File: src/rtl/pa_rvfpm_pkg.sv
// Shared FPU/XIF types: result and commit packets plus the per-id commit state
// used by the result gate.
package pa_rvfpm;

   localparam int unsigned XIF_ID_WIDTH = 4;
   localparam int unsigned XIF_FLEN     = 32;

   typedef struct packed {
      logic [XIF_ID_WIDTH-1:0] id;
      logic [XIF_FLEN-1:0]     data;
      logic [4:0]              rd;
      logic                    we;
      logic [2:0]              ecswe;
      logic [5:0]              ecsdata;
      logic                    exc;
      logic [5:0]              exccode;
      logic                    err;
      logic                    dbg;
   } x_result_t;

   typedef struct packed {
      logic [XIF_ID_WIDTH-1:0] id;
      logic                    commit_kill;
   } x_commit_t;

   typedef enum logic [1:0] {
      PEND = 2'b00,
      CMT  = 2'b01,
      KILL = 2'b10
   } commit_state_e;

endpackage

File: src/rtl/xif_sync_fifo.sv
// In-order synchronous FIFO, type-parameterised; head is visible on dout while
// not empty. Occupancy is a registered count, so full/empty never look ahead.
module xif_sync_fifo #(
   parameter type         T     = logic,
   parameter int unsigned DEPTH = 4
) (
   input  logic                     ck,
   input  logic                     rst,
   input  logic                     push,
   input  T                         din,
   input  logic                     pop,
   output T                         dout,
   output logic                     full,
   output logic                     empty,
   output logic [$clog2(DEPTH):0]   count
);

   localparam int unsigned AW = $clog2(DEPTH);
   localparam int unsigned CW = AW + 1;

   T             mem [DEPTH];
   logic [AW-1:0] wr_ptr;
   logic [AW-1:0] rd_ptr;
   logic          do_push;
   logic          do_pop;

   assign full    = (count == CW'(DEPTH));
   assign empty   = (count == '0);
   assign do_push = push && !full;
   assign do_pop  = pop && !empty;
   assign dout    = mem[rd_ptr];

   always_ff @(posedge ck or negedge rst) begin
      if (!rst) begin
         wr_ptr <= '0;
         rd_ptr <= '0;
         count  <= '0;
      end else begin
         if (do_push) wr_ptr <= wr_ptr + 1'b1;
         if (do_pop)  rd_ptr <= rd_ptr + 1'b1;
         case ({do_push, do_pop})
            2'b10:   count <= count + 1'b1;
            2'b01:   count <= count - 1'b1;
            default: ;
         endcase
      end
   end

   // Storage carries no reset; validity is tracked entirely by count.
   always_ff @(posedge ck) begin
      if (do_push) mem[wr_ptr] <= din;
   end

endmodule

File: src/rtl/fpu_result_gate.sv
// Holds FPU results in order and releases each to the core only once its id is
// committed; killed ids are popped and dropped with a one-cycle drop_pulse.
module fpu_result_gate
   import pa_rvfpm::*;
#(
   parameter int unsigned X_ID_WIDTH = XIF_ID_WIDTH,
   parameter int unsigned FLEN       = XIF_FLEN,
   parameter int unsigned DEPTH      = 4
) (
   input  logic                   ck,
   input  logic                   rst,
   input  logic                   s_result_valid,
   output logic                   s_result_ready,
   input  x_result_t              s_result,
   input  logic                   commit_valid,
   input  x_commit_t              commit,
   output logic                   result_valid,
   input  logic                   result_ready,
   output x_result_t              result,
   output logic [$clog2(DEPTH):0] count,
   output logic                   drop_pulse
);

   localparam int unsigned NUM_IDS = 2 ** X_ID_WIDTH;

   if (X_ID_WIDTH != XIF_ID_WIDTH || FLEN != XIF_FLEN) begin : g_bad_cfg
      $error("fpu_result_gate: X_ID_WIDTH/FLEN must match the pa_rvfpm packet types");
   end

   x_result_t     head;
   logic          full;
   logic          empty;
   logic          pop;
   commit_state_e tbl [NUM_IDS];
   commit_state_e head_state;

   xif_sync_fifo #(
      .T     (x_result_t),
      .DEPTH (DEPTH)
   ) u_fifo (
      .ck    (ck),
      .rst   (rst),
      .push  (s_result_valid),
      .din   (s_result),
      .pop   (pop),
      .dout  (head),
      .full  (full),
      .empty (empty),
      .count (count)
   );

   assign s_result_ready = !full;
   assign head_state     = tbl[head.id];

   always_comb begin
      result_valid = 1'b0;
      drop_pulse   = 1'b0;
      pop          = 1'b0;
      if (!empty) begin
         case (head_state)
            CMT: begin
               result_valid = 1'b1;
               pop          = result_ready;
            end
            KILL: begin
               drop_pulse = 1'b1;
               pop        = 1'b1;
            end
            default: ;
         endcase
      end
   end

   assign result = result_valid ? head : '0;

   // Commit write is applied last so it wins over the pop clear on the same id.
   always_ff @(posedge ck or negedge rst) begin
      if (!rst) begin
         for (int i = 0; i < NUM_IDS; i++) tbl[i] <= PEND;
      end else begin
         if (pop) tbl[head.id] <= PEND;
         if (commit_valid) tbl[commit.id] <= commit.commit_kill ? KILL : CMT;
      end
   end

endmodule

File: config.mk
export PLATFORM = asap7
export DESIGN_NAME = fpu_result_gate
export DESIGN_NICKNAME = d
export VERILOG_FILES = /design/src/rtl/pa_rvfpm_pkg.sv /design/src/rtl/xif_sync_fifo.sv /design/src/rtl/fpu_result_gate.sv
export SDC_FILE = /design/constraint.sdc
export NUM_CORES = 1
export LEC_CHECK = 0
export ABC_AREA = 1
export ABC_CLOCK_PERIOD_IN_PS = 480
export BUFFER_PORTS_ARGS = -buffer_cell BUFx2_ASAP7_75t_R
export CORE_MARGIN = 1
export CORE_UTILIZATION = 55
export CORNER = TC
export DETAILED_ROUTE_END_ITERATION = 8
export PLACE_DENSITY = 0.76
export SYNTH_ARGS = -nofsm -noshare
export SYNTH_HDL_FRONTEND = slang
export SYNTH_SLANG_ARGS = --single-unit
File: constraint.sdc
# times in ps, capacitances in fF
create_clock -name ck -period 480 [get_ports ck]
set_input_delay 96 -clock ck [delete_from_list [all_inputs] [get_ports ck]]
set_output_delay 96 -clock ck [all_outputs]
set_load 2 [all_outputs]
* After elaboration in Yosys (flattened, before gate mapping)
Memory sizes are Yosys's and may differ from the RTL's.
Index checks and enable logic that the tools add are counted.
** Storage, ports and cells
- Register bits after elaboration :: 39
- Bits in latches :: 0
- RAM bits :: 240
- Memory bits (read-only) :: 0
- Output and inout port bits :: 66
- Memories kept :: 1
** Memories
- u_fifo.mem :: words 4, width 60, rd ports 1, clocked after memory_dff 0, write ports 1, line xif_sync_fifo.sv:21 : T mem [DEPTH];
** Cells by class
- Add/subtract/negate cells :: 4
- $mul :: 0
- Div/mod/pow operators :: 0
- Order comparisons :: 4
- Equal/unequal tests :: 5
- Shift-type cells :: 0
- Multiplexer cells :: 21
- Bitwise logic cells :: 4
- Reductions and logical operators :: 8
** Operator list (count)
- 2-to-1 mux 32 bit :: 2
- 2-to-1 mux 60 bit :: 1
- AND 32 bit :: 1
- bitwise mux 32 bit :: 1
- NOT 32 bit :: 1
- demux 2 bit (select 4 bit) :: 2
- >= comparator 5 bit, second input constant :: 2
- less-than comparator 5 x 1 -> 1 bit, second input constant :: 2
- 2-to-1 mux 2 bit :: 5
- NOT 4 -> 5 bit :: 2
- binary-select mux 2 bit (select 4 bit) :: 1
- 2-to-1 mux 1 bit :: 7
- one-hot mux 3 bit (2 select lines) :: 1
- adder 2 x 1 -> 2 bit, second input constant :: 2
- equality test 2 x 1 -> 1 bit, second input constant :: 2
- equality test 2 bit, second input constant :: 2
- logical AND 1 bit :: 4
- adder 3 x 1 -> 3 bit, second input constant :: 1
- equality test 3 bit, second input constant :: 1
- zero test 3 bit :: 1
- subtractor 3 x 1 -> 3 bit, second input constant :: 1
- zero test 1 bit :: 2
- one-hot mux 1 bit (2 select lines) :: 1
- nonzero test 2 bit :: 1

* Longest topological paths before layout
Gate-level depths: netlist of the first run.
An unclocked memory read counts as a cell.
- Depth in word-level cells :: 11
- Mapped depth :: 17
- Mapped depth without buffers :: 15

* Cells and area by module
Synthesis of the first run repeated with hierarchy kept, for this count alone.
** Second synthesis, totals
- Cells, all modules :: 1588
- Area total of the unflattened synthesis :: 198.973 sq um
** Modules (own cells, without submodules)
- xif_sync_fifo :: times used 1, cells an instance 1161, area an instance 151.909 sq um
- fpu_result_gate :: times used 1, cells an instance 427, area an instance 47.064 sq um

* Worst setup path after synthesis of the first run
OpenSTA, ideal clock, no wires.
- Kind :: reg-to-output
- From :: register u_fifo.rd_ptr[0]
- To :: output result[56] in the netlist's numbering
- Arrival :: 373.3 ps
- Required time :: 384.0 ps
- Slack :: 10.7 ps
- Cell stages (with the launch flop) :: 15
- Path buffers :: 3
- Path through :: DFFASRHQNx1 > INVx2 > BUFx6f > OAI21x1 > NOR2x2 > BUFx6f > OAI21x1 > INVx1 > OAI21x1 > AOI21x1 > NOR2x1 > AND2x4 > NAND2x1 > BUFx2 > NOR2x1
** RTL lines
- start: declaration :: line xif_sync_fifo.sv:23 : logic [AW-1:0] rd_ptr;
- start signal: assignment :: line xif_sync_fifo.sv:40 : if (do_pop) rd_ptr <= rd_ptr + 1'b1;
- end: declaration :: line fpu_result_gate.sv:19 : output x_result_t result,

==> results of run 1 <==
[metrics by stage]
step                area (sq um)  hold WS, ps  TNS [ps]
floorplan                  201.3        59.67         0
global route               229.8        21.06     -7733
global placement           213.4        62.90    -174.3
finish                     229.8        27.27     -5908
detailed placement         213.4        62.84    -315.1
CTS                        226.5        23.65     -6036
[worst reg2reg max path, stage by stage, from the launching register on]
cell and delay (ps):
DFFASRHQNx1 80, INVx3 33, OAI21x1 20, NOR2x1 18, NOR2x2 17, BUFx6f 24
BUFx6f 20, BUFx6f 18, BUFx4f 18, AOI21x1 13, OAI21x1 12, NAND2x1 23
BUFx3 24, BUFx3 16, OAI21x1 15, NOR3x2 28, NOR2x2 21, BUFx6f 27
OA21x2 33, OAI21x1 12
[what timing repair did]
action                                 in CTS  in global routing
setup endpoints to repair                  62                 92
endpoints found under the hold margin       0                  0
setup buffers                              17                 19
gates resized for setup                    36                 52
hold buffers                                0                  0
pin swaps                                  18                 19
cloned                                      7                  0
[area by class of cell]
cell class	count	area, sq um
Clock inverter	1	0.07290
Tie cell	39	1.706
Fill cell	1842	129.5
Inverter	97	4.432
Tap cell	140	4.082
Multi-Input combinational cell	1070	102.0
Sequential cell	279	84.77
Clock buffer	62	9.273
Timing Repair Buffer	240	23.39
[worst min path at each step]
| stage | endpoint | depth (start not counted) | slack, ps | from |
|---|---|---|---|---|
| finish | u_fifo.mem[1][32]$_DFFE_PP_ | 2 | 27 | s_result[32] |
| global route | u_fifo.mem[1][32]$_DFFE_PP_ | 2 | 21 | s_result[32] |
| CTS | u_fifo.mem[1][31]$_DFFE_PP_ | 2 | 24 | s_result[31] |
| detailed placement | tbl[13]$_DFF_PN0_ | 1 | 63 | tbl[13]$_DFF_PN0_ |
| global placement | tbl[13]$_DFF_PN0_ | 1 | 63 | tbl[13]$_DFF_PN0_ |
| floorplan | tbl[13]$_DFF_PN0_ | 1 | 60 | tbl[13]$_DFF_PN0_ |
[registers in the layout, summed over array words and instances, names as in the netlist]
signal	cells
u_fifo.mem	240
tbl	32
u_fifo.count	3
u_fifo.rd_ptr	2
u_fifo.wr_ptr	2
[per-layer routing]
metal	routed length, microns	global-route usage [%]
M6	0	0
M5	128	2.341
M4	412	2.461
M7	0	0
M2	1528	26.25
M3	2025	23.20
[logic make-up after synthesis]
logic type	count (synthesis)	synth area share, %
buffers and inverters	209	6.783
other	1	0.02191
XOR/XNOR	5	0.4016
AO/OA/AOI/OAI	674	32.22
AND/OR/NAND/NOR	391	18.12
flip-flops	279	42.45
[placed cells by master (no fill, tap or decap), types with 6 or more instances in the layout]
master,instances
AND2x2,23
AND3x1,39
AO21x1,482
AOI21x1,95
BUFx10,7
BUFx12f,8
BUFx2,108
BUFx3,92
BUFx4,10
BUFx4f,10
BUFx6f,33
BUFx8,33
DFFASRHQNx1,39
DFFHQNx1,240
INVx1,88
NAND2x1,10
NAND2x2,6
NOR2x1,261
NOR2x2,18
OA21x2,15
OAI21x1,82
OR2x2,8
OR4x1,15
TIEHIx1,39
==> impl_metrics.yaml, run 1 <==
clock_tree:
  clkLatencyLatePin_ps: 94
  cts_buffers: 36
  path_clk_slew_ps: 16
  ctsHtreeMaxLevel: 2
  cts_tree: "built"
  cts_sinks: 279
  cts_buffer_depth: 3
  clockRootBuffer: "BUFx4"
critical_path:
  worstSetupEndpointType: "primary output"
  path_delay_family: "buffers and inverters"
  crit_top_cell: "AOI21x1"
  worstSetupPathType: "register to primary output"
  r2r_slack_ps: -12
  r2r.worst_path.cells: 19
  crit_chain: "INVx3 -> OAI21x1 -> NOR2x1 -> NOR2x2 -> INVx3 -> BUFx6f -> OAI21x1 -> AOI21x1 -> NOR2x1 -> AOI21x1 -> NAND2x2 -> BUFx3 -> BUFx6f -> AOI21x1 -> BUFx2"
  cp_num_buf_inv: 6
  r2r-start: "u_fifo.rd_ptr[0]$_DFFE_PN0P_"
  crit_start: "u_fifo.rd_ptr[0]$_DFFE_PN0P_"
  cp_slowest_cell: "DFFASRHQNx1"
  endpoint: "result[49]"
  crit_path_max_fanout: 7
  cp.depth: 15
  cp-start-kind: "register"
  critPathArrivalTime_ps: 481
  crit_required_ps: 384
  max_stage_delay_ps: 80
  r2r_end: "tbl[0]$_DFF_PN0_"
placement:
  io_buffers: 135
  dp_cells: 1824
  pre_cts_ws_ps: -11.81
  globalplace.congestion: 0.5889
  dp_hpwl_mm: 2.648
route:
  drc_errors: 0
  vias: 14200
  via_per_inst: 7.365
  dr.first_iter.drc_count: 285
  final_antenna_net_count: 0
  wl_per_cell_microns: 2.123
  first_pass_iters: 4
  wl_mm: 4.094
yosys:
  yosysSeqAreaShare_pct: 42.45
  ys.flop_type: "DFFHQNx1"
  syn_area_sq_um: 199.7
  yosysMostFrequentCell: "AO21x1"
  synthTopCellsByCount: "AO21x1, NOR2x1, DFFHQNx1"
  yosysTopAreaCell: "DFFHQNx1"
  ys_ff_latch: 279
  synth_top_cell_area_share_pct: 35.05
  synth_cells: 1559
  synth_cell_types: 29
  synth.area.top_cells: "DFFHQNx1, AO21x1, NOR2x1"
  syn_area_per_cell_sq_um: 0.1281
  synthArstFlopShare_pct: 13.98
  yosysWarningCount: 1
timing:
  skew_ps: 7.137
  maxSlewViolCount: 0
  fin_ws_ps: -97.32
  rsz0062_at_grt: "yes"
  period_share_pct: 120.3
  max-slew-margin-rel_pct: 38.04
  fmax_mhz: 1732
  tightest_slew_ps: 198.3
  setup-violations-final: 80
  period_minus_slack_ps: 577.3
  finalHoldViolations: 0
status:
  outcome: "finished, violations left"
  violations: "negative setup slack"
job:
  drv_cap: 0
global_routing:
  grt_pass1_wl_mm: 6.515
  grt_pass1_vias: 13240
  grt-ovfl-total: 0
  grt_max_degree: 121
  grtUsageTotal_pct: 11.16
layout:
  stdcell_count: 1928
  finish.net_count: 1833
  area.growth.synth_to_final_pct: 15.07
  fin_util_pct: 63.96
  antenna_cells: 0
  drive_gt1_share_pct: 21.98
floorplanning:
  coreArea_sq_um: 359.3
  start_util_pct: 55.58
  die_height_microns: 21.05
  dieArea_sq_um: 443.2
  rows: 70
  die_w_microns: 21.05
  io_pins: 136
hold_path:
  hold_class: "primary input to register"
Power of run 1 is not shown: default switching activity piles up to over one toggle a cycle in this logic, so the estimate is an artifact.
==> inputs of run 2 (changes only) <==
--- a/config.mk
+++ b/config.mk
@@ -5,7 +5,6 @@
 export SDC_FILE = /design/constraint.sdc
 export NUM_CORES = 1
 export LEC_CHECK = 0
-export ABC_AREA = 1
 export ABC_CLOCK_PERIOD_IN_PS = 480
 export BUFFER_PORTS_ARGS = -buffer_cell BUFx2_ASAP7_75t_R
 export CORE_MARGIN = 1
==> run 2 against run 1 <==
Against the previous run: the run still ends with negative setup slack unresolved; global-route usage shrank 0.61 points; worst setup slack worse by 15 ps; die area fell by 0.34%; synthesized area down 0.38%; clock skew rose by 0.22 ps; non-clock buffer count shrank 36; wire length fell by 3.6%; sequential cell count stayed put.
==> impl_metrics.yaml, run 2 <==
status:
  outcome: "finished, violations left"
  violations: "negative setup slack"
route:
  via_per_inst: 7.325
  vias: 13710
  wl_mm: 3.947
  first_pass_iters: 4
  wl_per_cell_microns: 2.110
  dr.first_iter.drc_count: 351
  final_antenna_net_count: 0
  drc_errors: 0
yosys:
  syn_area_sq_um: 198.9
  synth.area.top_cells: "DFFHQNx1, AO21x1, NOR2x1"
  synthTopCellsByCount: "AO21x1, NOR2x1, DFFHQNx1"
  yosysMostFrequentCell: "AO21x1"
  syn_area_per_cell_sq_um: 0.1285
  synth_cells: 1548
  synth_cell_types: 37
  synthArstFlopShare_pct: 13.98
  yosysSeqAreaShare_pct: 42.62
  yosysTopAreaCell: "DFFHQNx1"
  yosysWarningCount: 1
  synth_top_cell_area_share_pct: 35.18
  ys.flop_type: "DFFHQNx1"
  ys_ff_latch: 279
layout:
  drive_gt1_share_pct: 31.31
  antenna_cells: 0
  largest_reg_flops: 240
  fin_area_sq_um: 225.1
  layout_commonest_cell: "AO21x1"
  top_register: "u_fifo.mem"
  seqCellArea_sq_um: 84.77
  final_cell_mix: "AO21x1, NOR2x1, DFFHQNx1"
  n_fill_cell: 1929
  largestRegisters: "u_fifo.mem: 240 flops, tbl: 32 flops, u_fifo.count: 3 flops"
  fin_util_pct: 62.82
  area.growth.synth_to_final_pct: 13.14
  stdcell_count: 1871
  finish.net_count: 1781
  multiInputGateArea_sq_um: 99.54
timing:
  skew_ps: 7.353
  rsz0062_at_grt: "yes"
  setup-violations-final: 62
  tightest_slew_ps: 236.2
  period_share_pct: 123.3
  setup_tns_ps: -6475
  fmax_mhz: 1689
  fin_ws_ps: -112.0
  period_minus_slack_ps: 592.0
  max-slew-margin-rel_pct: 26.19
  maxSlewViolCount: 0
  hold_ws_ps: 27.11
  finalHoldViolations: 0
power:
  clock_power_share_pct: 10.7
  comb_power_share_pct: 56.8
  seqPwrFrac_pct: 32.5
  pwr_density_cell_nw_per_um2: 21880
  switching_share_pct: 36.02
  p_leak_nw: 188.8
  switching_power_mw: 1.774
  finalPower_mw: 4.923
  p_int_mw: 3.150
  ir_drop_uv: 8982
critical_path:
  cp-start-kind: "register"
  r2r-start: "u_fifo.rd_ptr[0]$_DFFE_PN0P_"
  worstSetupEndpointType: "primary output"
  r2r_slack_ps: 5
  crit_path_max_fanout: 8
  crit_required_ps: 384
  worstSetupPathType: "register to primary output"
  r2r.worst_path.cells: 14
  r2r_end: "u_fifo.rd_ptr[1]$_DFFE_PN0P_"
  critPathArrivalTime_ps: 496
hold_path:
  min_to: "u_fifo.mem[1][59]$_DFFE_PP_"
  worstHoldPathCells: 2
  hold_class: "primary input to register"
  hold_start: "s_result[59]"
clock_tree:
  cts_buffer_depth: 3
  hold_buffers: 0
  ctsHtreeMaxLevel: 2
  clkLatencyLatePin_ps: 95
  cts_sinks: 279
  cts_tree: "built"
  cts_buffers: 35
  clockRootBuffer: "BUFx4"
  path_clk_slew_ps: 16
placement:
  dp_hpwl_mm: 2.520
  io_buffers: 135
  pre_cts_ws_ps: -16.59
  dp_cells: 1792
  globalplace.congestion: 0.5864
  placed_area_sq_um: 210.6
global_routing:
  grt-ovfl-total: 0
  grtUsageTotal_pct: 10.55
  grt_pass1_wl_mm: 6.133
  grt_max_degree: 75
  grt_pass1_vias: 12280
floorplanning:
  coreArea_sq_um: 358.2
  dieArea_sq_um: 441.7
  start_util_pct: 55.53
  io_pins: 136
  die_w_microns: 21.02
  die_height_microns: 21.02
  rows: 70
job:
  drv_cap: 0
## run 2: changes by cell type in the layout (fill, tap and decap cells not counted), sizes merged, moves of 44 or more
| cell | previous run | this run |
|---|---|---|
| AO21 | 482 | 277 |
| OA211 | 0 | 127 |
| NAND2 | 16 | 132 |
| AOI21 | 95 | 2 |
| OAI21 | 82 | 6 |
| OA21 | 15 | 77 |
| INV | 98 | 144 |
| BUF | 302 | 258 |
## run 2: final cells by class
type / count / share of cell area, %
inverters: 141 / 2.792
multi-input cells: 1011 / 44.23
clock buffers: 54 / 3.375
well taps: 140 / 1.814
repair buffers: 204 / 9.277
clock inverters: 3 / 0.09070
tie cells: 39 / 0.7580
flip-flops and latches: 279 / 37.67
## run 2: worst max-delay path by stage
stage / start / endpoint / slack, ps / cells after the start
2_1_floorplan: u_fifo.rd_ptr[0]$_DFFE_PN0P_ / result[27] / 0.07 / 12
6_report: u_fifo.rd_ptr[0]$_DFFE_PN0P_ / result[36] / -112 / 11
5_1_grt: u_fifo.rd_ptr[0]$_DFFE_PN0P_ / result[36] / -126 / 13
4_1_cts: u_fifo.rd_ptr[0]$_DFFE_PN0P_ / result[36] / -108 / 11
3_3_place_gp: u_fifo.rd_ptr[0]$_DFFE_PN0P_ / result[35] / -9 / 11
3_5_place_dp: u_fifo.rd_ptr[0]$_DFFE_PN0P_ / result[35] / -17 / 11
## run 2: worst max-delay path: stages (launching register included)
cell,delay (ps)
DFFASRHQNx1,75
BUFx6f,32
NAND2x2,12
OA211x2,48
OA21x2,30
OA21x2,23
OA33x2,44
AOI22x1,21
AND2x6,37
BUFx24,31
OA21x2,25
BUFx6f,17
## run 2: what timing repair did
action                                  in CTS  in global routing
pin swaps                                    9                 12
endpoints found under the setup margin      62                 64
cloned                                       4                  6
gates resized for setup                     91                 36
setup buffers                                8                  4
## run 2: power by group through the flow
| stage | clock network [mW] | logic (mW) | registers [mW] |
|---|---|---|---|
| finish | 0.527 | 2.80 | 1.60 |
| global route | 0.558 | 2.92 | 1.62 |
| floorplan | 0 | 2.10 | 1.59 |
| CTS | 0.535 | 2.63 | 1.60 |
| detailed placement | 0 | 2.47 | 1.62 |
| global placement | 0 | 2.45 | 1.61 |
## run 2: metal layers
layer	GRT usage (%)	routed length, microns	vias to the layer above
M2	25.49	1544	7346
M5	2.849	149	0
M4	2.825	394	119
M7	0	0	-
M1	-	-	5488
M3	20.54	1859	753
M6	0	0	0
## run 2: kinds of logic after synthesis
| family | Yosys count | share of synthesized area [%] |
|---|---|---|
| flops | 279 | 42.62 |
| buf+inv | 261 | 7.931 |
| other cells | 1 | 0.02199 |
| compound gates | 546 | 28.79 |
| xor+xnor | 6 | 0.4838 |
| simple gates | 455 | 20.16 |
No activity file was read; power rests on OpenSTA's default activity.
==> inputs of run 3 (changes only) <==
--- a/config.mk
+++ b/config.mk
@@ -5,6 +5,7 @@
 export SDC_FILE = /design/constraint.sdc
 export NUM_CORES = 1
 export LEC_CHECK = 0
+export ABC_AREA = 1
 export ABC_CLOCK_PERIOD_IN_PS = 480
 export BUFFER_PORTS_ARGS = -buffer_cell BUFx2_ASAP7_75t_R
 export CORE_MARGIN = 1
@@ -12,6 +13,7 @@
 export CORNER = TC
 export DETAILED_ROUTE_END_ITERATION = 8
 export PLACE_DENSITY = 0.76
+export RECOVER_POWER = 50
 export SYNTH_ARGS = -nofsm -noshare
 export SYNTH_HDL_FRONTEND = slang
 export SYNTH_SLANG_ARGS = --single-unit
==> run 3 against run 2 <==
Against the previous run: the run ends with max-capacitance violations, max-slew violations, negative setup slack unresolved; critical path type unchanged; clock skew down 0.062 ps; wire length rose by 3.9%; largest cell class unchanged; count of clock-buffer cells in the layout rose by 8; highest routed layer unchanged.
==> impl_metrics.yaml, run 3 (synthesized netlist as in run 1, its figures left out) <==
layout:
  fin_area_sq_um: 229.3
  antenna_cells: 0
  drive_gt1_share_pct: 21.98
  final_cell_mix: "AO21x1, NOR2x1, DFFHQNx1"
  layout_commonest_cell: "AO21x1"
  finish.net_count: 1833
  largest_reg_flops: 240
  largestRegisters: "u_fifo.mem: 240 flops, tbl: 32 flops, u_fifo.count: 3 flops"
  area.growth.synth_to_final_pct: 14.86
  top_register: "u_fifo.mem"
global_routing:
  grt_pass1_vias: 13240
  grt-ovfl-total: 0
  grt_pass1_wl_mm: 6.515
  grtUsageTotal_pct: 11.16
  grt_max_degree: 121
clock_tree:
  cts_sinks: 279
  clkLatencyLatePin_ps: 94
  cts_buffer_depth: 3
  clockRootBuffer: "BUFx4"
  cts_tree: "built"
  cts_buffers: 36
  ctsHtreeMaxLevel: 2
  hold_buffers: 0
  path_clk_slew_ps: 15
floorplanning:
  start_util_pct: 55.58
  io_pins: 136
  die_w_microns: 21.05
  die_height_microns: 21.05
  rows: 70
  coreArea_sq_um: 359.3
  dieArea_sq_um: 443.2
route:
  dr.first_iter.drc_count: 295
  wl_mm: 4.100
  drc_errors: 0
  first_pass_iters: 4
  m2Wirelength_mm: 1.532
  vias: 14230
  wl_per_cell_microns: 2.127
  m4_length_microns: 407
  routed.top_layer: "M5"
  route.m3.wl_mm: 2.034
  via_per_inst: 7.383
  final_antenna_net_count: 0
timing:
  skew_ps: 7.291
  fmax_mhz: 1733
  max-slew-margin-rel_pct: -26.05
  setup-violations-final: 80
  rsz0062_at_grt: "yes"
  period_share_pct: 120.2
  period_minus_slack_ps: 577.2
  maxSlewViolCount: 121
  finalHoldViolations: 0
  hold_ws_ps: 26.57
  fin_ws_ps: -97.19
  setup_tns_ps: -5927
  tightest_slew_ps: 403.3
critical_path:
  worstSetupEndpointType: "primary output"
  r2r_slack_ps: -12
  worstSetupPathType: "register to primary output"
  critPathArrivalTime_ps: 481
  max_stage_delay_ps: 80
  crit_required_ps: 384
  cp-start-kind: "register"
  path_delay_family: "buffers and inverters"
  cp_slowest_cell: "DFFASRHQNx1"
  crit_chain: "INVx3 -> OAI21x1 -> NOR2x1 -> NOR2x2 -> INVx3 -> BUFx6f -> OAI21x1 -> AOI21x1 -> NOR2x1 -> AND2x4 -> NAND2x2 -> BUFx6f -> BUFx12f -> AOI21x1 -> BUFx3"
  crit_path_max_fanout: 8
  cp_num_buf_inv: 6
hold_path:
  hold_class: "primary input to register"
placement:
  globalplace.congestion: 0.5889
  io_buffers: 135
  dp_hpwl_mm: 2.648
  placed_area_sq_um: 213.4
job:
  drv_cap: 1
status:
  violations: "max-capacitance violations, max-slew violations, negative setup slack"
  outcome: "finished, violations left"
## run 3: changes by cell type in the layout (fill, tap and decap cells not counted), sizes merged, moves of 44 or more
cell   change
OA211    -127
INV       -46
BUF       +44
OAI21     +76
NAND2    -116
AO21     +205
AOI21     +93
OA21      -62
## run 3: routing by layer
| layer | track usage, % | up-vias |
|---|---|---|
| M7 | 0 | - |
| M6 | 0 | 0 |
| M5 | 2.341 | 0 |
| M4 | 2.461 | 137 |
| M3 | 23.20 | 777 |
| M2 | 26.25 | 7713 |
| M1 | - | 5607 |
## run 3: worst reg2reg max path, stage delays in order (launching register included)
cell,delay (ps)
DFFASRHQNx1,80
INVx3,33
OAI21x1,20
NOR2x1,18
NOR2x2,17
BUFx6f,24
BUFx6f,20
BUFx6f,18
BUFx4f,18
AOI21x1,13
OAI21x1,12
NAND2x1,23
BUFx3,24
BUFx3,16
OAI21x1,15
NOR3x2,28
NOR2x2,21
BUFx6f,26
OA21x2,34
OAI21x1,12
## run 3: final timing paths
path,cells after the start,to,startpoint
max,15,result[18],u_fifo.rd_ptr[0]$_DFFE_PN0P_
min,2,u_fifo.mem[1][31]$_DFFE_PP_,s_result[31]
max reg2reg,19,tbl[0]$_DFF_PN0_,u_fifo.rd_ptr[0]$_DFFE_PN0P_
min reg2reg,1,tbl[13]$_DFF_PN0_,tbl[13]$_DFF_PN0_
max in group asynchronous,1,tbl[13]$_DFF_PN0_,rst
min in group asynchronous,1,tbl[26]$_DFF_PN0_,rst
## run 3: layout make-up
class	count	area, sq um
Clock buffer	62	9.273
Clock inverter	1	0.07290
Fill cell	1847	129.9
Inverter	97	4.432
Multi-Input combinational cell	1070	102.0
Sequential cell	279	84.77
Tap cell	140	4.082
Tie cell	39	1.706
Timing Repair Buffer	240	22.96
## run 3: timing repair
action	4_1_cts	5_1_grt
cloned	7	0
setup buffers	17	19
pin swaps	18	19
resized for setup	36	52
endpoints found under the setup margin	62	92
## run 3: metrics by stage
| step | util, % | cells | setup WS (ps) |
|---|---|---|---|
| global placement | 59.40 | 1824 | -8.602 |
| finish | 63.84 | 1928 | -97.19 |
| detailed placement | 59.40 | 1824 | -11.81 |
| CTS | 63.05 | 1911 | -100.2 |
| floorplan | - | 1597 | 10.70 |
| global route | 63.84 | 1928 | -120.4 |
Power of run 3 is left out for the same reason.
